### src/rtl/crtc_regs.sv
// 6545-style CRTC CPU register port: address/status and data registers, a staging
// file for the 16 timing registers, and an active copy committed atomically at v_sync.
module crtc_regs #(
  parameter bit COMMIT_ON_VSYNC = 1'b1
) (
  input  logic       clk_i,
  input  logic       reset_i,
  input  logic       cpu_en_i,
  input  logic       cpu_we_i,
  input  logic       cpu_rs_i,
  input  logic [7:0] cpu_data_i,
  output logic [7:0] cpu_data_o,
  input  logic       v_sync_i,
  output logic [7:0] r0_o,
  output logic [7:0] r1_o,
  output logic [7:0] r2_o,
  output logic [7:0] r3_o,
  output logic [6:0] r4_o,
  output logic [4:0] r5_o,
  output logic [6:0] r6_o,
  output logic [6:0] r7_o,
  output logic [7:0] r8_o,
  output logic [4:0] r9_o,
  output logic [6:0] r10_o,
  output logic [4:0] r11_o,
  output logic [5:0] r12_o,
  output logic [7:0] r13_o,
  output logic [5:0] r14_o,
  output logic [7:0] r15_o,
  output logic       dirty_o
);

  function automatic logic [7:0] reg_mask(input logic [3:0] idx);
    case (idx)
      4'd4, 4'd6, 4'd7, 4'd10: reg_mask = 8'h7F;
      4'd5, 4'd9, 4'd11:       reg_mask = 8'h1F;
      4'd12, 4'd14:            reg_mask = 8'h3F;
      default:                 reg_mask = 8'hFF;
    endcase
  endfunction

  function automatic logic [7:0] reg_default(input logic [3:0] idx);
    case (idx)
      4'd0:    reg_default = 8'd63;
      4'd1:    reg_default = 8'd40;
      4'd2:    reg_default = 8'd48;
      4'd3:    reg_default = 8'h15;
      4'd4:    reg_default = 8'd32;
      4'd6:    reg_default = 8'd25;
      4'd7:    reg_default = 8'd28;
      4'd9:    reg_default = 8'd7;
      4'd12:   reg_default = 8'h10;
      default: reg_default = 8'h00;
    endcase
  endfunction

  logic [4:0] addr;
  logic [7:0] stage  [16];
  logic [7:0] active [16];
  logic       dirty;
  logic       s0, s1, prev;
  logic       commit;
  logic       wr_addr, wr_data, rd;
  logic [7:0] rd_val;

  assign wr_addr = cpu_en_i & cpu_we_i & ~cpu_rs_i;
  assign wr_data = cpu_en_i & cpu_we_i & cpu_rs_i & ~addr[4];
  assign rd      = cpu_en_i & ~cpu_we_i;
  assign commit  = s1 & ~prev;

  // Status and readable-register mux; only R14/R15 read back, the rest return zero
  always_comb begin
    rd_val = 8'h00;
    if (!cpu_rs_i) begin
      rd_val = {dirty, 1'b0, s1, 5'b00000};
    end else if (addr == 5'd14) begin
      rd_val = stage[14];
    end else if (addr == 5'd15) begin
      rd_val = stage[15];
    end else begin
      rd_val = 8'h00;
    end
  end

  // v_sync is asynchronous to clk_i: two-flop synchronizer plus edge-detect flop
  always_ff @(posedge clk_i or posedge reset_i) begin
    if (reset_i) begin
      s0   <= 1'b0;
      s1   <= 1'b0;
      prev <= 1'b0;
    end else begin
      s0   <= v_sync_i;
      s1   <= s0;
      prev <= s1;
    end
  end

  // CPU side: address register, staging file, read data
  always_ff @(posedge clk_i or posedge reset_i) begin
    if (reset_i) begin
      addr       <= 5'd0;
      cpu_data_o <= 8'h00;
      for (int i = 0; i < 16; i++) stage[i] <= reg_default(4'(i));
    end else begin
      if (wr_addr) addr <= cpu_data_i[4:0];
      if (wr_data) stage[addr[3:0]] <= cpu_data_i & reg_mask(addr[3:0]);
      if (rd) cpu_data_o <= rd_val;
    end
  end

  // Active copy; a write on the commit edge lands in staging only, so dirty stays set
  always_ff @(posedge clk_i or posedge reset_i) begin
    if (reset_i) begin
      dirty <= 1'b0;
      for (int i = 0; i < 16; i++) active[i] <= reg_default(4'(i));
    end else begin
      if (!COMMIT_ON_VSYNC || commit) begin
        for (int i = 0; i < 16; i++) active[i] <= stage[i];
      end
      if (!COMMIT_ON_VSYNC) dirty <= 1'b0;
      else if (wr_data)     dirty <= 1'b1;
      else if (commit)      dirty <= 1'b0;
    end
  end

  assign dirty_o = dirty;
  assign r0_o  = active[0];
  assign r1_o  = active[1];
  assign r2_o  = active[2];
  assign r3_o  = active[3];
  assign r4_o  = active[4][6:0];
  assign r5_o  = active[5][4:0];
  assign r6_o  = active[6][6:0];
  assign r7_o  = active[7][6:0];
  assign r8_o  = active[8];
  assign r9_o  = active[9][4:0];
  assign r10_o = active[10][6:0];
  assign r11_o = active[11][4:0];
  assign r12_o = active[12][5:0];
  assign r13_o = active[13];
  assign r14_o = active[14][5:0];
  assign r15_o = active[15];

endmodule

### config.mk
export PLATFORM = asap7
export DESIGN_NAME = crtc_regs
export DESIGN_NICKNAME = d
export VERILOG_FILES = /design/src/rtl/crtc_regs.sv
export SDC_FILE = /design/constraint.sdc
export NUM_CORES = 1
export LEC_CHECK = 0
export BUFFER_PORTS_ARGS = -buffer_cell BUFx2_ASAP7_75t_R
export CORE_UTILIZATION = 30
export CORNER = WC
export CTS_BUF_LIST = BUFx2_ASAP7_75t_R BUFx4_ASAP7_75t_R BUFx8_ASAP7_75t_R
export DETAILED_ROUTE_END_ITERATION = 10
export PLACE_DENSITY = 0.55
export SLEW_MARGIN = 20
export SYNTH_ARGS = -nofsm -noshare
export SYNTH_HDL_FRONTEND = slang
export SYNTH_SLANG_ARGS = --single-unit
### constraint.sdc
# times in ps, capacitances in fF
create_clock -name clk_i -period 2820 [get_ports clk_i]
set_input_delay 846 -clock clk_i [delete_from_list [all_inputs] [get_ports clk_i]]
set_output_delay 846 -clock clk_i [all_outputs]
set_load 0.5 [all_outputs]
==> out/metrics.cfg, run 1 <==
[yosys]
syn-cell-area_um2=158.3
yosysTopAreaCellShare_pct=57.70
synth_cell_type_count=33
ys.flop_type=DFFASRHQNx1
synth_comb_area_leader=compound AO/OA/AOI/OAI gates
synth-seq-cells=241
synth-compound-area-share_pct=18.48
synthAdderAreaFrac_pct=0
yosys_warnings=1
yosysTopAreaCell=DFFASRHQNx1
synth-simple-area-share_pct=15.47
synth_xor_area_share_pct=0
avgSynthCellArea_um2=0.1564
synthCells=1012
async_flop_share_pct=100.0
ys_top_cells_by_area=DFFASRHQNx1, OA21x2, AOI21x1, AND3x1, INVx1
ys_seq_area_share_pct=57.70

[setup_path]
crit_slowest_cell=BUFx5
worst-path-stages=4
slowest_delay_ps=150
timing.critical_path.to=r12_o[4]
timing.rr.end=stage[41]
timing.rr.start=addr[0]
worstSetupEndpointType=async pin
path_class=in -> async
reg2reg_depth=5
reg2reg_slack_ps=2222
cp_max_fo=68
critical_path.startpoint=reset_i
cpLargestDelayFamily=buffers and inverters
required_ps=2913
startpoint_type=input pin
cp_common_cell=BUFx5
arrival_ps=1260
cp.buffers_inverters=4
critical_path.cell_chain=BUFx2 > INVx4 > BUFx5 > BUFx5

[timing]
clock_skew_ps=7.670
tightest_slew_ps=245.3
max_freq_ghz=0.8572
period_needed_ps=1167
slew_headroom_pct=23.35
finalCritPeriodShare_pct=41.37
setup-violations-final=0
rsz0062_at_grt=false
drv_slew=0
setup_tns_ps=0
worst_hold_slack_ps=66.56
hold_viol=0
setup_ws_ps=1653

[clocking]
numClockSinks=241
cts_buffer_depth=3
cts_buffers=31
clk_pin_slew_ps=21
htreeDepth=1
cts-resized-gates=0
postCtsSetupRepairBufs=0
cts_tree=built
ctsHoldBuffers=0
cts_root_buf=BUFx8
worstSkewPairLatency_ps=121

[floorplan]
dieHeight_um=24.97
die_area_um2=623.6
ioPinCount=134
start_util_pct=30.49
die_w_um=24.97
core_um2=519.3
num_rows=84

[finish]
fill_cells=2551
final_util_pct=36.02
nNetsFinal=1371
antennaDiodeCount=0
layoutNonFillerInstCount=1547
drive_above_1_share_pct=25.60
stdcell_area_um2=187.0
area_delta_synth_final_pct=18.13

[global_route]
track_usage_pct=6.895
overflow=0
grt_max_degree=112
grt_pass1_wl_mm=5.415
first_global_vias=9132

[placed_design]
dp.cells=1488
dp_slack_ps=1535
placed_cell_area_um2=178.4
port-buffer-count=133
hpwl_mm=2.342
gp_congestion=0.5296

[route]
ant_nets=0
firstDrtPassIters=4
drc=0
wl_per_cell_um=2.333
viasPerCell=6.697
routed_wl_mm=3.609
via_count=10360
drt_iter0_markers=214

[power_and_ir_drop]
swShare_pct=27.46
p_leak_nw=1777
pwr-share-seq_pct=46.8
pwr-share-comb_pct=19.2
vdd_drop_max_mv=0.2872
power.switching_uw=53.45
p_int_uw=139.4
pwr_density_cell_nw_per_um2=1041
p_total_uw=194.7
clkPwrFrac_pct=34.1

[min_path]
hp-class=reg -> reg

[status]
status=completed

[flow_run]
maxCapViolCount=0

## sequential cells by signal (all words and copies together) (netlist names), 5 cells and up
| name | count |
|---|---|
| r15_o | 8 |
| r12_o | 6 |
| r9_o | 5 |
| r3_o | 8 |
| cpu_data_o | 8 |
| r1_o | 8 |
| r0_o | 8 |
| r11_o | 5 |
| r6_o | 7 |
| addr | 5 |
| stage | 113 |
| r5_o | 5 |
| r14_o | 6 |
| r7_o | 7 |
| r8_o | 8 |
| r13_o | 8 |
| r10_o | 7 |
| r2_o | 8 |
| r4_o | 7 |
## layout make-up
cell class | instances | area, µm² | area share [%]
Clock buffer | 51 | 7.494 | 4.007
Clock inverter | 4 | 0.2479 | 0.1325
Inverter | 158 | 7.013 | 3.750
Multi-Input combinational cell | 537 | 53.76 | 28.74
Sequential cell | 241 | 91.36 | 48.85
Tap cell | 168 | 4.899 | 2.619
Tie cell | 241 | 10.54 | 5.636
Timing Repair Buffer | 147 | 11.72 | 6.268
## cell usage after synthesis (2+ instances only)
master / n
INVx1: 157
AND4x2: 4
BUFx3: 9
OAI21x1: 5
OR4x1: 5
BUFx6f: 7
OA21x2: 109
NAND2x1: 78
AND5x2: 4
OR2x2: 17
DFFASRHQNx1: 241
BUFx4f: 3
AO32x1: 7
OR5x1: 8
AO21x1: 57
AOI221x1: 2
AO21x2: 3
AND5x1: 4
BUFx2: 56
NOR2x1: 27
AOI21x1: 92
AND4x1: 3
OR3x1: 3
AND2x2: 7
AND3x1: 96
## kinds of logic (layout without fill, tap and decap cells)
group,count (synthesis),count (layout)
AOI/OAI and AO/OA,277,277
and+or+nand+nor,260,260
other,1,241
DFF,241,241
buffers and inverters,233,360
## metal layers
layer,track usage (%),wire length (µm)
M2,16.78,1480
M3,13.54,1715
M4,2.084,292
M5,1.358,122
M6,0,0
M7,0,0
## worst min-delay path by stage
stage / endpoint / start / slack, ps / depth (start not counted)
after floorplan: s1 / s0 / 67 / 1
final: s1 / s0 / 67 / 1
after CTS: s1 / s0 / 66 / 1
after global placement: s1 / s0 / 69 / 1
after detailed placement: s1 / s0 / 70 / 1
after global routing: s1 / s0 / 71 / 1
## power groups by stage
stage / Combinational [mW] / Sequential (mW) / Clock (mW)
3_3_place_gp: 0.0366 / 0.0928 / 0
2_1_floorplan: 0.0292 / 0.0921 / 0
3_5_place_dp: 0.0370 / 0.0928 / 0
4_1_cts: 0.0371 / 0.0914 / 0.0676
5_1_grt: 0.0399 / 0.0918 / 0.0708
6_report: 0.0373 / 0.0910 / 0.0663
## worst reg2reg max path: stages, from the launching register on
cell and delay (ps):
DFFASRHQNx1 79, BUFx2 101, INVx1 141, OR5x1 164, NAND2x1 42, OA21x2 38
## placed cells by master (no fill, tap or decap), types with 2 or more instances in the layout
cell,netlist,routed
AND4x1,3,3
BUFx6f,7,3
AND4x2,4,4
INVx2,1,4
BUFx2,56,148
AOI21x1,92,92
AO32x1,7,7
BUFx8,0,37
AND2x2,7,7
OR5x1,8,8
INVx4,0,2
OA21x2,109,109
AND3x1,96,96
BUFx4f,3,3
BUFx3,9,2
OAI21x1,5,5
TIEHIx1,1,241
BUFx16f,0,2
AND5x2,4,4
OR3x1,3,3
AO21x2,3,3
OR4x1,5,5
INVx1,157,155
DFFASRHQNx1,241,241
AND5x1,4,4
AOI221x1,2,2
NAND2x1,78,78
BUFx5,0,3
NOR2x1,27,27
AO21x1,57,57
OR2x2,17,17
Power figures use the tool's default switching activity.
==> inputs of run 2 (changes only) <==
Settings changed: PLACE_DENSITY 0.55 to 0.57.
Clock period 2820 ps to 1010 ps, I/O delays scaled along.
==> run 2 against run 1 <==
Largest power group unchanged. Via count grew 0.13%. Critical endpoint is now stage[43]. Register-to-register slack lost 1800 ps. Clock-buffer cell count shrank 2. Utilization is essentially flat. Clock skew is essentially flat. Largest cell class unchanged. Highest routed layer unchanged. Clock power grew to 2.7 times the previous value. Non-clock buffer count grew 1. Cell count shrank 0.26%. Worst hold slack gained 0.86 ps. Sequential cell count is the same.
==> out/metrics.cfg, run 2 (synthesis gave the netlist of run 1 again) <==
[status]
status=completed

[floorplan]
start_util_pct=30.49  ; unchanged
core_um2=519.3  ; unchanged
die_w_um=24.97  ; unchanged
dieHeight_um=24.97  ; unchanged
num_rows=84  ; unchanged
die_area_um2=623.6  ; unchanged
ioPinCount=134  ; unchanged

[finish]
drive_above_1_share_pct=25.38  ; -0.22 points
area_delta_synth_final_pct=18.16  ; about the same
antennaDiodeCount=0  ; unchanged
largest_reg_flops=113  ; unchanged
nNetsFinal=1372  ; +0.073%
final_cell_mix=DFFASRHQNx1, TIEHIx1, INVx1
regMostFlops=stage
layoutNonFillerInstCount=1543  ; -0.26%

[route]
drt_iter0_markers=297  ; +39%
wl_per_cell_um=2.378  ; +2.0%
drc=0  ; unchanged
via_count=10373  ; +0.13%
viasPerCell=6.723  ; +0.39%
routed_wl_mm=3.670  ; +1.7%
firstDrtPassIters=3  ; -1
ant_nets=0  ; unchanged

[timing]
max_freq_ghz=1.669
drv_slew=0  ; unchanged
tightest_slew_ps=236.0  ; -9.290 ps
finalCritPeriodShare_pct=59.31
slew_headroom_pct=26.26  ; +2.9 points
hold_viol=0  ; unchanged
period_needed_ps=599.1
rsz0062_at_grt=false
clock_skew_ps=7.688  ; +0.01800 ps
worst_hold_slack_ps=67.42  ; +0.8607 ps
setup-violations-final=0  ; unchanged
setup_ws_ps=410.9  ; -1243 ps
setup_tns_ps=0  ; unchanged

[setup_path]
timing.rr.end=stage[43]
cpLargestDelayFamily=buffers and inverters
reg2reg_slack_ps=411  ; -1811 ps
path_class=reg -> reg
cp.buffers_inverters=2  ; -2
arrival_ps=687  ; -572 ps
critical_path.startpoint=addr[0]
timing.rr.start=addr[0]
startpoint_type=flip-flop
required_ps=1098  ; -1815 ps
slowest_delay_ps=160  ; +10 ps
cp_max_fo=27  ; -60%
critical_path.cell_chain=BUFx2 > INVx1 > OR5x1 > NAND2x1 > OA21x2
worstSetupEndpointType=flip-flop
crit_slowest_cell=OR5x1
worst-path-stages=5  ; +1
reg2reg_depth=5  ; unchanged

[placed_design]
dp_slack_ps=363.9  ; -1171 ps
gp_congestion=0.5298  ; about the same
port-buffer-count=133  ; unchanged
dp.cells=1487  ; -0.067%
hpwl_mm=2.357  ; +0.64%

[power_and_ir_drop]
p_total_uw=534.6  ; +170%
pwr_density_cell_nw_per_um2=2858  ; +170%
vdd_drop_max_mv=0.7802  ; +170%
p_leak_nw=1781  ; +0.25%

[global_route]
track_usage_pct=6.997  ; +0.10 points
overflow=0  ; unchanged
first_global_vias=9227  ; +1.0%
grt_pass1_wl_mm=5.489  ; +1.4%
grt_max_degree=112  ; unchanged

[clocking]
ctsHoldBuffers=0  ; unchanged
cts_buffers=31  ; unchanged
cts_tree=built
cts_root_buf=BUFx8
cts-resized-gates=0  ; unchanged
htreeDepth=1  ; unchanged
cts_buffer_depth=3  ; unchanged
worstSkewPairLatency_ps=121  ; about the same
clk_pin_slew_ps=21  ; about the same
numClockSinks=241  ; unchanged
postCtsSetupRepairBufs=0  ; unchanged

[min_path]
hold_end=s1
hold_depth=1  ; unchanged
min-delay-start=s0
hp-class=reg -> reg

[flow_run]
maxCapViolCount=0  ; unchanged

run 2: cell types whose count changed in the layout (fill, tap and decap cells not counted), sizes merged:
| cell | previous run | this run |
|---|---|---|
| BUF | 198 | 197 |
| INV | 162 | 159 |
run 2: where the power goes:
| part | switching [mW] | total, mW | internal (mW) |
|---|---|---|---|
| Sequential | 0.0205 | 0.253 | 0.232 |
| Clock | 0.0763 | 0.178 | 0.102 |
| Combinational | 0.0521 | 0.103 | 0.0504 |
run 2: worst register-to-register path: cells and delay by family (launching register included):
family / cells / stage delay (ps)
AOI/OAI and AO/OA: 1 / 38
buffers and inverters: 2 / 244
DFF: 1 / 80
and+or+nand+nor: 2 / 205
run 2: worst max path at each step:
stage           endpoint  slack [ps]
4_1_cts          r6_o[5]         409
6_report       stage[43]         411
3_5_place_dp   stage[76]         364
3_3_place_gp   stage[72]         370
2_1_floorplan    r0_o[0]         173
5_1_grt        stage[43]         382
run 2: per-stage QoR:
stage | utilization [%] | cell area (µm²)
after global routing | 36.03 | 187.1
after CTS | 35.73 | 185.6
final | 36.03 | 187.1
after detailed placement | 34.35 | 178.4
after floorplan | - | 168.9
after global placement | 34.35 | 178.4
run 2: layout make-up:
cell class / count / area (µm²)
repair buffers: 148 / 12.20
clock buffers: 49 / 7.144
inverters: 158 / 7.115
multi-input cells: 537 / 53.76
tie cells: 241 / 10.54
flip-flops and latches: 241 / 91.36
fillers: 2537 / 332.2
clock inverters: 1 / 0.05832
well taps: 168 / 4.899
run 2: metal layers:
layer,global-route usage (%),routed length [µm],vias to the layer above
M1,-,-,3738
M5,1.292,107,0
M2,17.32,1527,6032
M4,1.890,287,112
M7,0,0,-
M6,0,0,0
M3,13.73,1747,491
==> inputs of run 3 (changes only) <==
Clock period 1010 ps to 545 ps, I/O delays scaled along.
==> run 3 against run 2 <==
First-iteration DRC count is 11% lower. Non-clock buffer count is 11 higher. Register-to-register slack worse by 350 ps. Combinational power is 85% higher. Utilization is 0.20 points higher. Critical path depth is 1 lower. Final area is 0.55% higher. Clock power is 96% higher. Clock-buffer cell count stayed put. Worst hold slack worse by 28 ps. Total power is 89% higher. Largest power group unchanged. Highest routed layer unchanged.
==> out/metrics.cfg, run 3 (synthesis gave the netlist of run 1 again) <==
[power_and_ir_drop]
p_int_uw=724.0  ; +89%
vdd_drop_max_mv=1.493  ; +91%
swShare_pct=27.98  ; +0.12 points
p_total_mw=1.008  ; +89%
pwr-share-seq_pct=46.5  ; -0.8 points
clkPwrFrac_pct=34.6  ; +1.3 points
pwr-share-comb_pct=19.0  ; -0.4 points
power.switching_uw=281.9  ; +89%
p_leak_nw=1797  ; +0.88%
pwr_density_cell_nw_per_um2=5357  ; +87%

[setup_path]
cp_max_fo=12  ; -56%
slowest_delay_ps=157  ; -3 ps
required_ps=633  ; -465 ps
cp.buffers_inverters=1  ; -1
path_class=reg -> reg
arrival_ps=575  ; -112 ps
timing.rr.start=addr[4]
reg2reg_depth=4  ; -1
worstSetupEndpointType=flip-flop
reg2reg_slack_ps=58  ; -353 ps
startpoint_type=flip-flop
critical_path.cell_chain=INVx1 > OR5x1 > NAND2x1 > OA21x2
timing.rr.end=stage[67]
cpLargestDelayFamily=simple AND/OR/NAND/NOR gates
crit_slowest_cell=DFFASRHQNx1

[timing]
worst_hold_slack_ps=39.79  ; -27.63 ps
max_freq_ghz=2.054  ; +23%
setup_tns_ps=0  ; unchanged
tightest_slew_ps=224.1  ; -11.86 ps
slew_headroom_pct=29.96  ; +3.7 points
setup-violations-final=0  ; unchanged
rsz0062_at_grt=false
finalCritPeriodShare_pct=89.33  ; +30 points
drv_slew=0  ; unchanged
hold_viol=0  ; unchanged
clock_skew_ps=9.096  ; +1.408 ps
period_needed_ps=486.9  ; -112.2 ps

[finish]
seq_area_um2=91.36  ; unchanged
multiInputGateArea_um2=53.76  ; unchanged
drive_above_1_share_pct=26.13  ; +0.75 points
regMostFlops=stage
area_delta_synth_final_pct=18.81
fill_cells=2531  ; -0.24%
largest_reg_flops=113  ; unchanged
final_cell_mix=DFFASRHQNx1, TIEHIx1, BUFx2
antennaDiodeCount=0  ; unchanged
nNetsFinal=1383  ; +0.80%

[clocking]
htreeDepth=1  ; unchanged
ctsHoldBuffers=0  ; unchanged
worstSkewPairLatency_ps=124  ; +3 ps
clk_pin_slew_ps=22  ; about the same
cts_root_buf=BUFx8
cts_buffer_depth=3  ; unchanged
numClockSinks=241  ; unchanged
cts_tree=built
postCtsSetupRepairBufs=0  ; unchanged
cts-resized-gates=0  ; unchanged
cts_buffers=31  ; unchanged

[global_route]
track_usage_pct=7.080  ; +0.083 points
grt_max_degree=112  ; unchanged
grt_pass1_wl_mm=5.562  ; +1.3%
overflow=0  ; unchanged
first_global_vias=9534  ; +3.3%

[route]
firstDrtPassIters=4  ; +1
via_count=10358  ; -0.14%
viasPerCell=6.653  ; -1.0%
ant_nets=0  ; unchanged
drt_iter0_markers=264  ; -11%
wl_per_cell_um=2.346  ; -1.4%
routed_wl_mm=3.652  ; -0.49%
drc=0  ; unchanged

[floorplan]
num_rows=84  ; unchanged
ioPinCount=134  ; unchanged
die_w_um=24.97  ; unchanged
die_area_um2=623.6  ; unchanged
dieHeight_um=24.97  ; unchanged
core_um2=519.3  ; unchanged
start_util_pct=30.49  ; unchanged

[min_path]
hold_end=s0
hp-class=in -> reg
min-delay-start=v_sync_i
hold_depth=1  ; unchanged

[placed_design]
port-buffer-count=133  ; unchanged
hpwl_mm=2.443  ; +3.6%
gp_congestion=0.5385  ; +1.6%

[flow_run]
maxCapViolCount=0  ; unchanged

[status]
status=completed

-- run 3: cell types whose count changed in the layout (fill, tap and decap cells not counted), moves of 3 or more --
cell / delta
BUFx3: +4
BUFx16f: -3
BUFx2: +8
BUFx8: +3
-- run 3: layout make-up --
| class | count | share of cell area [%] |
|---|---|---|
| timing repair buffer | 159 | 6.728 |
| tap | 168 | 2.604 |
| sequential | 241 | 48.57 |
| tie | 241 | 5.604 |
| clock inverter | 4 | 0.1705 |
| inverter | 158 | 3.783 |
| multi-input combinational | 537 | 28.58 |
| clock buffer | 49 | 3.961 |
-- run 3: routing by layer --
metal  track usage [%]  wire length (µm)  up-vias
M1                   -                 -     3763
M2               17.83              1524     5984
M3               13.63              1722      504
M4               1.946               298      107
M5               1.299               107        0
M6                   0                 0        0
M7                   0                 0        -
-- run 3: power by group through the flow --
| stage | combinational [mW] | sequential, mW | clock (mW) |
|---|---|---|---|
| 3_3_place_gp | 0.191 | 0.476 | 0 |
| 2_1_floorplan | 0.148 | 0.467 | 0 |
| 6_report | 0.191 | 0.468 | 0.348 |
| 4_1_cts | 0.193 | 0.468 | 0.354 |
| 3_5_place_dp | 0.192 | 0.476 | 0 |
| 5_1_grt | 0.206 | 0.471 | 0.369 |
-- run 3: worst max-delay path by stage --
stage	from	endpoint	slack (ps)	depth (start not counted)
floorplan	reset_i	r0_o[0]	59	1
global placement	cpu_en_i	stage[101]	56	5
detailed placement	cpu_en_i	stage[101]	55	5
CTS	addr[0]	stage[106]	63	4
global route	addr[4]	stage[0]	45	4
finish	addr[4]	stage[67]	58	4
-- run 3: stage by stage --
| stage | setup slack [ps] | area [µm²] | utilization [%] | cells |
|---|---|---|---|---|
| after floorplan | 58.58 | 168.9 | - | 1252 |
| after detailed placement | 55.08 | 179.6 | 34.58 | 1502 |
| final | 58.13 | 188.1 | 36.22 | 1557 |
| after CTS | 63.45 | 187.3 | 36.08 | 1555 |
| after global routing | 44.50 | 188.1 | 36.22 | 1557 |
| after global placement | 55.91 | 179.6 | 34.58 | 1502 |
